**src/rtl/ram_bist_if.sv**
```systemverilog
// ram_bist_if: synchronous RAM bus (4-bit data, 8-bit address) between the
// BIST engine and the RAM.
//   mem_en    - RAM enable
//   mem_rw    - 1 = write, 0 = read
//   mem_addr  - word address
//   mem_wdata - write data
//   mem_rdata - registered read data, valid the cycle after a read
// master: the engine driving the bus; slave: the RAM.
interface ram_bist_if;
  logic       mem_en;
  logic       mem_rw;
  logic [7:0] mem_addr;
  logic [3:0] mem_wdata;
  logic [3:0] mem_rdata;

  modport master (
    output mem_en, mem_rw, mem_addr, mem_wdata,
    input  mem_rdata
  );

  modport slave (
    input  mem_en, mem_rw, mem_addr, mem_wdata,
    output mem_rdata
  );
endinterface

```
**src/rtl/ram_bist.sv**
```systemverilog
// ram_bist: March-style built-in self test for a 4-bit x 8-bit-address RAM.
// A start pulse in IDLE runs four passes: write PATTERN, read/verify PATTERN,
// write ~PATTERN, read/verify ~PATTERN, then pulses done and reports the result.
//   clk, rst_n      - clock, asynchronous active-low reset
//   start           - run request, honoured only in IDLE
//   busy            - high while the four passes are running
//   done            - one-cycle completion pulse
//   pass            - result of the last completed run
//   err_count       - miscompares in the current/last run, saturating at 255
//   fail_addr/data  - address and read data of the first miscompare
//   fail_phase      - 0 = first miscompare in PATTERN pass, 1 = in ~PATTERN pass
//   mem             - RAM bus (master side), all outputs registered
module ram_bist #(
  parameter int         DEPTH   = 128,
  parameter logic [3:0] PATTERN = 4'hA
) (
  input  logic       clk,
  input  logic       rst_n,
  input  logic       start,
  output logic       busy,
  output logic       done,
  output logic       pass,
  output logic [7:0] err_count,
  output logic [7:0] fail_addr,
  output logic [3:0] fail_data,
  output logic       fail_phase,
  ram_bist_if.master mem
);

  typedef enum logic [2:0] {IDLE, WR0, RD0, DR0, WR1, RD1, DR1, FIN} state_t;

  // Terminal address compared on the 8-bit counter, so DEPTH = 256 ends at 0xFF.
  localparam logic [7:0] LAST_ADDR = 8'(DEPTH - 1);

  function automatic logic [7:0] sat_inc(input logic [7:0] v);
    return (v == 8'hFF) ? v : v + 8'd1;
  endfunction

  state_t     state_q, state_d;
  logic [7:0] addr_q, addr_d;
  logic       en_q, en_d;
  logic       rw_q, rw_d;
  logic [3:0] wdata_q, wdata_d;
  logic       cmp_vld_q, cmp_vld_d;
  logic [7:0] cmp_addr_q, cmp_addr_d;
  logic [3:0] cmp_exp_q, cmp_exp_d;
  logic       cmp_phase_q, cmp_phase_d;
  logic       pass_q, pass_d;
  logic [7:0] err_q, err_d;
  logic [7:0] fail_addr_q, fail_addr_d;
  logic [3:0] fail_data_q, fail_data_d;
  logic       fail_phase_q, fail_phase_d;
  logic       miscmp;

  always_comb begin
    state_d      = state_q;
    addr_d       = addr_q;
    pass_d       = pass_q;
    err_d        = err_q;
    fail_addr_d  = fail_addr_q;
    fail_data_d  = fail_data_q;
    fail_phase_d = fail_phase_q;
    // A read issued this cycle is checked next cycle, when its data arrives.
    cmp_vld_d    = 1'b0;
    cmp_addr_d   = addr_q;
    cmp_exp_d    = (state_q == RD1) ? ~PATTERN : PATTERN;
    cmp_phase_d  = (state_q == RD1);

    case (state_q)
      IDLE: begin
        if (start) begin
          state_d = WR0;
          addr_d  = 8'd0;
        end
      end
      WR0, WR1: begin
        if (addr_q == LAST_ADDR) begin
          state_d = (state_q == WR0) ? RD0 : RD1;
          addr_d  = 8'd0;
        end else begin
          addr_d = addr_q + 8'd1;
        end
      end
      RD0, RD1: begin
        cmp_vld_d = 1'b1;
        if (addr_q == LAST_ADDR) begin
          state_d = (state_q == RD0) ? DR0 : DR1;
          addr_d  = 8'd0;
        end else begin
          addr_d = addr_q + 8'd1;
        end
      end
      DR0: begin
        state_d = WR1;
        addr_d  = 8'd0;
      end
      DR1:     state_d = FIN;
      FIN:     state_d = IDLE;
      default: state_d = IDLE;
    endcase

    // Bus outputs are registered from the next state, so they line up with it.
    en_d    = state_d inside {WR0, RD0, WR1, RD1};
    rw_d    = state_d inside {WR0, WR1};
    wdata_d = (state_d == WR0) ? PATTERN : ((state_d == WR1) ? ~PATTERN : 4'h0);

    miscmp = cmp_vld_q && (mem.mem_rdata != cmp_exp_q);
    if (state_q == IDLE && start) begin
      err_d        = 8'd0;
      fail_addr_d  = 8'd0;
      fail_data_d  = 4'h0;
      fail_phase_d = 1'b0;
      pass_d       = 1'b0;
    end else if (miscmp) begin
      err_d = sat_inc(err_q);
      // err_q never wraps, so zero means this is the run's first miscompare.
      if (err_q == 8'd0) begin
        fail_addr_d  = cmp_addr_q;
        fail_data_d  = mem.mem_rdata;
        fail_phase_d = cmp_phase_q;
      end
    end
    // Final verdict includes the last compare made in DR1.
    if (state_q == DR1) pass_d = (err_d == 8'd0);
  end

  always_ff @(posedge clk or negedge rst_n) begin
    if (!rst_n) begin
      state_q      <= IDLE;
      addr_q       <= 8'd0;
      en_q         <= 1'b0;
      rw_q         <= 1'b0;
      wdata_q      <= 4'h0;
      cmp_vld_q    <= 1'b0;
      cmp_addr_q   <= 8'd0;
      cmp_exp_q    <= 4'h0;
      cmp_phase_q  <= 1'b0;
      pass_q       <= 1'b0;
      err_q        <= 8'd0;
      fail_addr_q  <= 8'd0;
      fail_data_q  <= 4'h0;
      fail_phase_q <= 1'b0;
    end else begin
      state_q      <= state_d;
      addr_q       <= addr_d;
      en_q         <= en_d;
      rw_q         <= rw_d;
      wdata_q      <= wdata_d;
      cmp_vld_q    <= cmp_vld_d;
      cmp_addr_q   <= cmp_addr_d;
      cmp_exp_q    <= cmp_exp_d;
      cmp_phase_q  <= cmp_phase_d;
      pass_q       <= pass_d;
      err_q        <= err_d;
      fail_addr_q  <= fail_addr_d;
      fail_data_q  <= fail_data_d;
      fail_phase_q <= fail_phase_d;
    end
  end

  assign busy          = state_q inside {WR0, RD0, DR0, WR1, RD1, DR1};
  assign done          = (state_q == FIN);
  assign pass          = pass_q;
  assign err_count     = err_q;
  assign fail_addr     = fail_addr_q;
  assign fail_data     = fail_data_q;
  assign fail_phase    = fail_phase_q;
  assign mem.mem_en    = en_q;
  assign mem.mem_rw    = rw_q;
  assign mem.mem_addr  = addr_q;
  assign mem.mem_wdata = wdata_q;

endmodule

```
**src/flat_wrapper.sv**
```systemverilog
// flat-port wrapper written by rule: the top's interface ports become plain ports
module ram_bist_flat 
#(
  parameter int         DEPTH   = 128,
  parameter logic [3:0] PATTERN = 4'hA
)
  (clk, rst_n, start, busy, done, pass, err_count, fail_addr, fail_data, fail_phase, mem_mem_en, mem_mem_rw, mem_mem_addr, mem_mem_wdata, mem_mem_rdata);
  ram_bist_if mem_i ();
  input  logic clk;
  input  logic rst_n;
  input  logic start;
  output logic busy;
  output logic done;
  output logic pass;
  output logic [7:0] err_count;
  output logic [7:0] fail_addr;
  output logic [3:0] fail_data;
  output logic fail_phase;
  output wire logic [$bits(mem_i.mem_en)-1:0] mem_mem_en;
  output wire logic [$bits(mem_i.mem_rw)-1:0] mem_mem_rw;
  output wire logic [$bits(mem_i.mem_addr)-1:0] mem_mem_addr;
  output wire logic [$bits(mem_i.mem_wdata)-1:0] mem_mem_wdata;
  input wire logic [$bits(mem_i.mem_rdata)-1:0] mem_mem_rdata;
  assign mem_mem_en = mem_i.mem_en;
  assign mem_mem_rw = mem_i.mem_rw;
  assign mem_mem_addr = mem_i.mem_addr;
  assign mem_mem_wdata = mem_i.mem_wdata;
  assign mem_i.mem_rdata = mem_mem_rdata;
  ram_bist #(.DEPTH(DEPTH), .PATTERN(PATTERN)) u_core (.clk(clk), .rst_n(rst_n), .start(start), .busy(busy), .done(done), .pass(pass), .err_count(err_count), .fail_addr(fail_addr), .fail_data(fail_data), .fail_phase(fail_phase), .mem(mem_i));
endmodule
```
**config.mk**
```make
export PLATFORM = asap7
export DESIGN_NAME = ram_bist_flat
export DESIGN_NICKNAME = d
export VERILOG_FILES = /design/src/rtl/ram_bist_if.sv /design/src/rtl/ram_bist.sv /design/src/flat_wrapper.sv
export SDC_FILE = /design/constraint.sdc
export NUM_CORES = 1
export LEC_CHECK = 0
export BUFFER_PORTS_ARGS = -buffer_cell BUFx2_ASAP7_75t_R
export CAP_MARGIN = 20
export CORE_UTILIZATION = 57
export CORNER = BC
export DETAILED_ROUTE_END_ITERATION = 8
export PLACE_DENSITY = 0.82
export SYNTH_ARGS = -nofsm -noshare
export SYNTH_HDL_FRONTEND = slang
export SYNTH_SLANG_ARGS = --single-unit
export TNS_END_PERCENT = 50
```
**constraint.sdc**
```tcl
# times in ps, capacitances in fF
create_clock -name clk -period 280 [get_ports clk]
set_input_delay 70 -clock clk [delete_from_list [all_inputs] [get_ports clk]]
set_output_delay 70 -clock clk [all_outputs]
set_load 1 [all_outputs]
```
**After elaboration in Yosys (flattened, before gate mapping)**

Cells that the tools add are included.
W data, S select, Z words.

- Flip-flop bits (word level): 53
- Input bits: 7
- Word-level logic and storage cells: 75

- Add/sub/neg operators: 2
- Equal/unequal tests: 15
- Multiplexer cells: 27
- Reductions and logical operators: 17

Operator list:

| cell | count |
|---|---|
| $mux W8 | 8 |
| $pmux W8 S3 | 1 |
| $mux W4 | 5 |
| $eq A3 B3 Y1 const B | 6 |
| $mux W3 | 6 |
| $pmux W3 S6 | 1 |
| $add A8 B1 Y8 const B | 2 |
| $logic_not A8 Y1 | 2 |
| $eq A3 B2 Y1 const B | 3 |
| $eq A8 B7 Y1 const B | 1 |
| $eq A8 B8 Y1 const B | 1 |
| $reduce_bool A2 Y1 | 4 |
| $eq A3 B1 Y1 const B | 2 |
| $mux W1 | 6 |
| $reduce_bool A6 Y1 | 1 |
| $ne A4 B4 Y1 | 1 |
| $reduce_and A2 Y1 | 2 |
| $reduce_bool A4 Y1 | 1 |
| $reduce_or A2 Y1 | 2 |
| $reduce_or A4 Y1 | 1 |
| $logic_not A3 Y1 | 1 |
| $reduce_bool A3 Y1 | 1 |
| $logic_and A1 B1 Y1 | 2 |
| $ne A2 B2 Y1 const B | 1 |

**Logic depth before layout (Yosys ltp)**

Gate-level depths: netlist of run 1.

- Word-level depth: 7
- Gate-level depth with buffers: 8
- Depth with buffers taken out: 7

**Worst setup path before layout of run 1**

No wires, ideal clock.

- Path type: in2reg
- Start: input port mem_mem_rdata[3]
- End: register u_core.fail_addr_q[7], in the netlist u_core.fail_addr[7]
- Setup time: 14.8 ps
- Arrival time: 217.2 ps
- Required time: 265.2 ps
- Slack: 48.0 ps
- Cell stages on the path: 7
- Path buffers: 1
- Cell sequence: OR3x1 AOI22x1 NOR2x2 AND2x4 BUFx3 NAND2x1 OA211x2

- Word-level cells in the longest chain between the ends: 4

RTL lines:

| item | line | RTL |
|---|---|---|
| from (decl) | flat_wrapper.sv:23 | `input wire logic [$bits(mem_i.mem_rdata)-1:0] mem_mem_rdata;` |
| $ne A4 B4 Y1 | ram_bist.sv:107 | `miscmp = cmp_vld_q && (mem.mem_rdata != cmp_exp_q);` |
| $logic_and A1 B1 Y1 | ram_bist.sv:107 |  |
| $reduce_bool A2 Y1 (no line) | -- |  |
| $reduce_and A2 Y1 (no line) | -- |  |
| to (signal assigned) | ram_bist.sv:155 | `fail_addr_q <= fail_addr_d;` |
| to (decl) | ram_bist.sv:50 | `logic [7:0] fail_addr_q, fail_addr_d;` |

No other way between the ends.
A chain may end at the register's enable or synchronous reset.

**Worst setup path after layout of run 1**

- Start: register u_core.state_q[1]
- End: output port busy

- Word-level cells in the longest chain between the ends: 2
- Elaborated cells on any way between the ends: 7
- Classes of those cells: 6 x eq/ne; 1 x reduce/logical

RTL lines:

| item | line | RTL |
|---|---|---|
| from (decl) | ram_bist.sv:39 | `state_t state_q, state_d;` |
| from (signal assigned) | ram_bist.sv:144 | `state_q <= state_d;` |
| $eq A3 B1 Y1, or another cell as far along | ram_bist.sv:161 | `assign busy = state_q inside {WR0, RD0, DR0, WR1, RD1, DR1};` |
| $reduce_bool A6 Y1 (*) | ram_bist.sv:161 |  |
| to (decl) | flat_wrapper.sv:12 | `output logic busy;` |

Mark *: on every way between the ends. The rest lies on a longest branch, timed or not.

==> results_dict.tcl, run 1 <==
set metrics [dict create \
    synth-seq-area-share 0.5144 \
    h-tree-depth 2 \
    synthesis.instances 242 \
    cts_tree "done" \
    finalHoldViolations 0 \
    hold_buffers 0 \
    status "finished, final reports clean" \
    path_clk_slew_ps 34 \
    antenna_left 0 \
    synth_top_area_share 0.5144 \
    yosys-top-cells-area "DFFASRHQNx1, OA211x2, INVx1" \
    cp_cell_sequence "NOR2x1, AND2x2, AOI21x1, BUFx2" \
    netlist_area_um2 35.37 \
    io_pins 45 \
    die-area_um2 97.56 \
    start_kind "flop" \
    slew_headroom 0.5116 \
    crit_required_ps 210 \
    wl_um 623 \
    syn_avg_cell_area_um2 0.1462 \
    worstHoldStart "u_core.mem.mem_addr[2]" \
    ys_seq_elements 48 \
    io_buffers 44 \
    worstPathMaxFanout 10 \
    track_usage 0.07967 \
    routabilityCongestion 0.5754 \
    setup_tns_ps 0 \
    post_cts_resized 0 \
    core_area_um2 59.19 \
    grt_pass1_wl_um 1028 \
    core.rowCount 28 \
    ys.flop_type "DFFASRHQNx1" \
    ctsLongestPathBuffers 2 \
    synthTopCellsByCount "DFFASRHQNx1, INVx1, OA211x2" \
    ys_types 30 \
    crit_path_start "u_core.state_q[1]" \
    drv_cap 0 \
    vdd_ir_drop_max_mv 4.848 \
    max_stage_delay_ps 71 \
    drc 0 \
    rrSetupSlack_ps 39 \
    fin_skew_ps 4.262 \
    area_delta_synth_final_pct 19.62 \
    num-nets-final 339 \
    holdPathStages 1 \
    whs_endpoint "u_core.cmp_addr_q[2]" \
    die_h_um 9.877 \
    end_kind "output pin" \
    finalPower_mw 1.012 \
    r2r_cells 7 \
    grt_overflow 0 \
    slowest_stage "DFFASRHQNx1" \
    initial_core_util 0.5975 \
    chipWidth_um 9.877 \
    grt_pass1_vias 2308 \
    p_per_area_mw_per_mm2 23920 \
    wire_per_inst_um 1.602 \
    synth.largest_area_cell "DFFASRHQNx1" \
    cp.arrival_ps 192 \
    tightest_slew_ps 156.3 \
    clock.fmax_ghz 3.813 \
    post_drt_via_cell_ratio 6.445 \
    hold_path_class "flop to flop" \
    cts_inserted_buffers 5 \
    timing.rr.end "u_core.state_q[0]" \
    ys_async_sr_fraction 1.000 \
    antenna_cells 0 \
    fill_cells 324 \
    timing_worst_setup_path_type "flop to output pin" \
    power.leakage_nw 20.38 \
    slew_viol_final 0 \
    num_vias 2507 \
    min_period_ps 262.2 \
    cts-root-buf "BUFx2" \
    synth.most_common_cell "DFFASRHQNx1" \
    final-setup-viol-count 0 \
    drtIter0Drc 46 \
    dp_hpwl_um 470.4 \
    regToRegStartpoint "u_core.mem.mem_addr[0]" \
    fin_crit_sh 0.9366 \
    worstSkewPairLatency_ps 42 \
    finalHoldWorstSlack_ps 39.34 \
    clock-sinks 48 \
    grt_start_max_net_pins 49 \
    yosys_warnings 1 \
    rsz0062_at_grt "false" \
    postCtsSetupBuffers 0 \
    fin_util 0.7148 \
    first_pass_iters 3 \
    drive_gt1_frac 0.3243 \
]
[state kept, by name, indices dropped and copies added (netlist names)]
name,cells
u_core.cmp_addr_q,8
u_core.err_count,8
u_core.fail_addr,8
u_core.mem.mem_addr,8
u_core.fail_data,4
u_core.state_q,3
u_core.cmp_exp_q,2
u_core.mem.mem_wdata,2
u_core.cmp_vld_q,1
u_core.fail_phase,1
u_core.mem.mem_en,1
u_core.mem.mem_rw,1
u_core.pass,1
[worst max-delay path by stage]
stage | to | slack, ps | cells after the start
floorplan | u_core.fail_addr[7] | 48 | 7
global placement | u_core.fail_addr[4] | 40 | 7
detailed placement | u_core.fail_addr[5] | 36 | 7
CTS | busy | 15 | 4
global route | busy | 8 | 4
finish | busy | 18 | 4
[stage by stage]
step	area [um^2]	setup slack, ps	instances
floorplan	37.43	47.99	289
global placement	41.67	40.30	381
detailed placement	41.67	35.57	381
CTS	42.31	14.94	389
global route	42.31	7.851	389
finish	42.31	17.75	389
[layout by cell type, fill, tap and decap left out]
| cell type | Yosys | final |
|---|---|---|
| NAND3x1 | 2 | 2 |
| AND2x2 | 6 | 6 |
| AND3x1 | 5 | 5 |
| NAND2x1 | 16 | 16 |
| OR2x2 | 5 | 5 |
| NOR2x1 | 9 | 9 |
| OR4x1 | 5 | 5 |
| AO21x1 | 17 | 17 |
| INVx1 | 41 | 41 |
| TIEHIx1 | 1 | 48 |
| DFFASRHQNx1 | 48 | 48 |
| AND4x1 | 3 | 3 |
| AO32x1 | 2 | 2 |
| AOI22x1 | 2 | 2 |
| OR3x1 | 12 | 12 |
| BUFx2 | 7 | 49 |
| INVx5 | 1 | 3 |
| OR3x2 | 3 | 3 |
| OR5x1 | 1 | 1 |
| OAI21x1 | 9 | 9 |
| AOI211x1 | 1 | 1 |
| AND2x4 | 1 | 1 |
| AOI21x1 | 2 | 2 |
| OAI22x1 | 1 | 1 |
| OA21x2 | 14 | 14 |
| OA211x2 | 20 | 20 |
| NOR2x2 | 1 | 1 |
| BUFx3 | 3 | 2 |
| XNOR2x2 | 3 | 3 |
| INVx3 | 0 | 1 |
| AND5x1 | 1 | 1 |
[worst max-delay path: cells and delay by family (launching register included)]
| family | cells | cell delay (ps) |
|---|---|---|
| AO/OA/AOI/OAI | 1 | 10 |
| buffers and inverters | 1 | 15 |
| AND/OR/NAND/NOR | 2 | 54 |
| flip-flops | 1 | 71 |
[where the power goes]
part	switching (mW)	leakage (nW)	total [mW]	internal, mW
clock	0.0905	0.429	0.124	0.0334
combinational	0.214	14.6	0.455	0.241
sequential	0.0838	5.36	0.433	0.350
total	0.388	20.4	1.01	0.624
[per-layer routing]
layer  GRT usage  vias to the layer above  wire (um)
M1             -                      944          -
M2        0.1678                     1362        215
M3        0.1657                      166        319
M4       0.02150                       35         58
M5       0.03402                        0         29
M6             0                        0          0
M7             0                        -          0
[final cells by class]
class / count / area, um^2 / area share
multi-input cells: 141 / 14.46 / 0.3418
inverters: 42 / 1.895 / 0.04480
flip-flops and latches: 48 / 18.20 / 0.4300
tie cells: 48 / 2.100 / 0.04962
well taps: 56 / 1.633 / 0.03859
clock buffers: 5 / 0.3645 / 0.008615
repair buffers: 46 / 3.383 / 0.07994
clock inverters: 3 / 0.2770 / 0.006547
[cell families after synthesis]
kind of cell / synth area share
simple gates: 0.1867
compound gates: 0.2086
buf+inv: 0.07543
flops: 0.5144
xor+xnor: 0.01360
other cells: 0.001237
No activity file was read; power rests on OpenSTA's default activity.
==> inputs of run 2 (changes only) <==
--- a/config.mk
+++ b/config.mk
@@ -7,10 +7,10 @@
 export LEC_CHECK = 0
 export BUFFER_PORTS_ARGS = -buffer_cell BUFx2_ASAP7_75t_R
 export CAP_MARGIN = 20
-export CORE_UTILIZATION = 57
+export CORE_UTILIZATION = 60
 export CORNER = BC
 export DETAILED_ROUTE_END_ITERATION = 8
-export PLACE_DENSITY = 0.82
+export PLACE_DENSITY = 0.85
 export SYNTH_ARGS = -nofsm -noshare
 export SYNTH_HDL_FRONTEND = slang
 export SYNTH_SLANG_ARGS = --single-unit
==> constraint.sdc (replaced) <==
# times in ps, capacitances in fF
create_clock -name clk -period 320 [get_ports clk]
set_input_delay 80 -clock clk [delete_from_list [all_inputs] [get_ports clk]]
set_output_delay 80 -clock clk [all_outputs]
set_load 1 [all_outputs]
==> run 2 against run 1 <==
  * Combinational power shrank 13%
  * Cell area is the same
  * Via count shrank 1.1%
  * Flip-flop and latch count is the same
  * Largest cell class unchanged
==> results_dict.tcl, run 2 (synthesis results as in run 1) <==
set metrics [dict create \
    multi_input_area_um2 14.46 \
    die_h_um 9.678 \
    io_buffers 44 \
    hold_path_class "flop to flop" \
    finalHoldViolations 0 \
    layout_common_cells "BUFx2, DFFASRHQNx1, TIEHIx1, INVx1, OA211x2" \
    drv_cap 0 \
    fin_skew_ps 4.767 \
    p_per_area_mw_per_mm2 20920 \
    grt_pass1_wl_um 992 \
    post_cts_resized 0 \
    hold_buffers 0 \
    power.leakage_nw 20.38 \
    crit_required_ps 240 \
    dp_hpwl_um 451.9 \
    routabilityCongestion 0.5469 \
    worstSkewPairLatency_ps 43 \
    ctsLongestPathBuffers 2 \
    finalHoldWorstSlack_ps 41.19 \
    chipWidth_um 9.678 \
    cp.arrival_ps 195 \
    drtIter0Drc 91 \
    antenna_left 0 \
    die-area_um2 93.66 \
    num-nets-final 339 \
    wl_um 592 \
    io_pins 45 \
    clock.fmax_ghz 3.632 \
    fill_cells 310 \
    tightest_slew_ps 159.1 \
    cts_inserted_buffers 5 \
    clock-sinks 48 \
    slew_viol_final 0 \
    end_kind "output pin" \
    grt_overflow 0 \
    drive_gt1_frac 0.3243 \
    vdd_ir_drop_max_mv 4.547 \
    core_area_um2 57.56 \
    area_delta_synth_final_pct 19.62 \
    post_drt_via_cell_ratio 6.373 \
    slew_headroom 0.5027 \
    track_usage 0.08408 \
    core.rowCount 28 \
    worstPathMaxFanout 10 \
    fin_crit_sh 0.8603 \
    postCtsSetupBuffers 0 \
    rsz0062_at_grt "false" \
    start_kind "flop" \
    path_clk_slew_ps 35 \
    antenna_cells 0 \
    timing_worst_setup_path_type "flop to output pin" \
    rrSetupSlack_ps 79 \
    grt_start_max_net_pins 49 \
    wire_per_inst_um 1.522 \
    h-tree-depth 2 \
    final-setup-viol-count 0 \
    num_vias 2479 \
    cts_tree "done" \
    layout_commonest_cell "BUFx2" \
    drc 0 \
    cts-root-buf "BUFx2" \
    ff_latch_area_um2 18.20 \
    min_period_ps 275.3 \
    grt_pass1_vias 2256 \
    initial_core_util 0.6145 \
    status "finished, final reports clean" \
    setup_tns_ps 0 \
    first_pass_iters 6 \
]
[run 2: cell count changes in the layout (fill, tap and decap cells not counted)]
cell | before | now
INVx4 | 0 | 2
INVx3 | 1 | 0
INVx5 | 3 | 2
[run 2: worst max-delay path, cell delays in order, from the launching register on]
cell and delay, ps:
DFFASRHQNx1 72, NOR2x1 27, AND2x2 26, AOI21x1 10, BUFx2 15
[run 2: metal layers]
layer,up-vias,routed length (um),share of wire,GRT usage
M7,-,0,0,0
M4,31,71,0.12,0.02613
M6,0,0,0,0
M5,0,32,0.054,0.03570
M1,944,-,-,-
M3,180,287,0.48,0.1643
M2,1324,201,0.34,0.1881
[run 2: per-stage QoR]
| step | std cells | total power, mW | util | instance area, um^2 | setup slack [ps] |
|---|---|---|---|---|---|
| detailed placement | 381 | 0.7847 | 0.7239 | 41.67 | 67.49 |
| finish | 389 | 0.8851 | 0.7351 | 42.31 | 44.69 |
| global route | 389 | 0.9167 | 0.7351 | 42.31 | 38.85 |
| global placement | 381 | 0.7789 | 0.7239 | 41.67 | 70.90 |
| floorplan | 289 | 0.6897 | - | 37.43 | 77.99 |
| CTS | 389 | 0.8874 | 0.7351 | 42.31 | 46.13 |
[run 2: where the power goes]
| part | leakage (nW) | total (mW) | internal [mW] | switching [mW] |
|---|---|---|---|---|
| Clock | 0.429 | 0.108 | 0.0289 | 0.0795 |
| Sequential | 5.36 | 0.380 | 0.306 | 0.0744 |
| Combinational | 14.6 | 0.396 | 0.211 | 0.185 |
| Total | 20.4 | 0.885 | 0.546 | 0.339 |
[run 2: final timing paths]
check / start / end / depth (start not counted)
max: u_core.state_q[1] / busy / 4
min: u_core.mem.mem_addr[2] / u_core.cmp_addr_q[2] / 1
max reg2reg: u_core.mem.mem_addr[0] / u_core.state_q[0] / 7
min reg2reg: u_core.mem.mem_addr[2] / u_core.cmp_addr_q[2] / 1
max in group asynchronous: rst_n / u_core.err_count[2] / 1
min in group asynchronous: rst_n / u_core.fail_addr[5] / 1
[run 2: area by class of cell]
class                           instances  share of cell area
Clock buffer                            5            0.008615
Clock inverter                          3            0.006547
Inverter                               42             0.04480
Multi-Input combinational cell        141              0.3418
Sequential cell                        48              0.4300
Tap cell                               56             0.03859
Tie cell                               48             0.04962
Timing Repair Buffer                   46             0.07994
==> inputs of run 3 (changes only) <==
--- a/config.mk
+++ b/config.mk
@@ -7,10 +7,12 @@
 export LEC_CHECK = 0
 export BUFFER_PORTS_ARGS = -buffer_cell BUFx2_ASAP7_75t_R
 export CAP_MARGIN = 20
-export CORE_UTILIZATION = 60
+export CELL_PAD_IN_SITES_DETAIL_PLACEMENT = 1
+export CELL_PAD_IN_SITES_GLOBAL_PLACEMENT = 1
+export CORE_UTILIZATION = 49
 export CORNER = BC
 export DETAILED_ROUTE_END_ITERATION = 8
-export PLACE_DENSITY = 0.85
+export PLACE_DENSITY_LB_ADDON = 0.1
 export SYNTH_ARGS = -nofsm -noshare
 export SYNTH_HDL_FRONTEND = slang
 export SYNTH_SLANG_ARGS = --single-unit
==> run 3 against run 2 <==
  * Worst hold slack worse by 1.3 ps
  * Routed wire length up 9.0%
  * Sequential share of layout area down 0.22 points
  * Global-route usage down 0.96 points
  * Combinational power about the same
  * Largest cell class unchanged
==> results_dict.tcl, run 3 (synthesis results as in run 1) <==
set metrics [dict create \
    status "finished, final reports clean" \
    drive_gt1_frac 0.3223 \
    final-setup-viol-count 0 \
    chipWidth_um 10.50 \
    num-nets-final 339 \
    drc 0 \
    p_per_area_mw_per_mm2 21040 \
    wl_m3_um 330 \
    cp_top_family "flip-flops" \
    dp_hpwl_um 487.4 \
    cp_cell_sequence "NOR2x1, AND2x2, AOI21x1, BUFx2" \
    h-tree-depth 2 \
    grt_pass1_wl_um 1077 \
    layout_common_cells "BUFx2, DFFASRHQNx1, TIEHIx1, INVx1, OA211x2" \
    cts-root-buf "BUFx2" \
    grt_start_max_net_pins 49 \
    min_period_ps 274.1 \
    worstPathMaxFanout 10 \
    wl_m4_um 44 \
    post_drt_via_cell_ratio 6.218 \
    m2_length_um 245 \
    grt_overflow 0 \
    cts_tree "done" \
    hold_path_class "flop to flop" \
    hold_buffers 0 \
    finalHoldWorstSlack_ps 39.85 \
    die_h_um 10.50 \
    stdcell_area_um2 42.53 \
    drtIter0Drc 44 \
    slew_headroom 0.5033 \
    wl_um 645 \
    io_pins 45 \
    grt_pass1_vias 2381 \
    path_clk_slew_ps 32 \
    start_kind "flop" \
    setup_tns_ps 0 \
    num_vias 2450 \
    rrSetupSlack_ps 81 \
    fin_crit_sh 0.8564 \
    worstSkewPairLatency_ps 41 \
    core.rowCount 31 \
    cts_inserted_buffers 5 \
    tightest_slew_ps 158.9 \
    clock.fmax_ghz 3.649 \
    place_area_um2 41.84 \
    core_area_um2 70.51 \
    finalHoldViolations 0 \
    fin_skew_ps 4.017 \
    path_buf_inv 1 \
    power.leakage_nw 20.46 \
    io_buffers 44 \
    rsz0062_at_grt "false" \
    drv_cap 0 \
    vdd_ir_drop_max_mv 4.232 \
    end_kind "output pin" \
    clock-sinks 48 \
    timing_worst_setup_path_type "flop to output pin" \
    cp.arrival_ps 194 \
    initial_core_util 0.5017 \
    crit_required_ps 240 \
    track_usage 0.07453 \
    routabilityCongestion 0.5740 \
    area_delta_synth_final_pct 20.24 \
    postCtsSetupBuffers 0 \
    antenna_cells 0 \
    layout_commonest_cell "BUFx2" \
    worstHoldStart "u_core.mem.mem_addr[2]" \
    crit_path_start "u_core.state_q[1]" \
    regToRegStartpoint "u_core.mem.mem_addr[1]" \
    max_stage_delay_ps 71 \
    slowest_stage "DFFASRHQNx1" \
    post_cts_resized 0 \
    wire_per_inst_um 1.637 \
    antenna_left 0 \
    first_pass_iters 3 \
    die-area_um2 110.2 \
    slew_viol_final 0 \
    ctsLongestPathBuffers 2 \
]
run 3: final cells by class:
cell class	instances	area (um^2)
Clock buffer	6	0.5978
Sequential cell	48	18.20
Fill cell	554	27.98
Tap cell	62	1.808
Clock inverter	1	0.08748
Timing Repair Buffer	46	3.383
Inverter	42	1.895
Multi-Input combinational cell	141	14.46
Tie cell	48	2.100
run 3: power by group:
| group | switching (mW) | leakage, nW | internal, mW | total (mW) |
|---|---|---|---|---|
| combinational | 0.187 | 14.6 | 0.211 | 0.398 |
| sequential | 0.0730 | 5.36 | 0.306 | 0.379 |
| clock | 0.0730 | 0.511 | 0.0448 | 0.118 |
run 3: stage by stage:
step	setup WS [ps]	util	std cells	total power [mW]
5_1_grt	36.76	0.6032	394	0.9302
2_1_floorplan	77.99	-	289	0.6897
4_1_cts	45.28	0.6032	394	0.8997
6_report	45.94	0.6032	394	0.8948
3_5_place_dp	65.95	0.5935	387	0.7869
3_3_place_gp	69.41	0.5935	387	0.7796
run 3: worst register-to-register path, stage by stage, from the launching register on:
cell and delay (ps):
DFFASRHQNx1 54, OR3x2 33, OR2x2 22, OR3x2 31
OR3x2 34, NAND2x1 16, OA21x2 18, OA211x2 18
run 3: final timing paths:
check,endpoint,cells after the start
worst min-delay path,u_core.cmp_addr_q[2],1
worst max register to register,u_core.state_q[0],7
worst min register to register,u_core.cmp_addr_q[2],1
worst max-delay path,busy,4
min in group asynchronous,u_core.err_count[3],1
max in group asynchronous,u_core.mem.mem_addr[3],1
run 3: metal layers:
layer | vias up | share of wire | global-route usage
M4 | 30 | 0.068 | 0.02461
M6 | 0 | 0 | 0
M7 | - | 0 | 0
M2 | 1378 | 0.38 | 0.1608
M1 | 943 | - | -
M5 | 0 | 0.037 | 0.02333
M3 | 99 | 0.51 | 0.1549
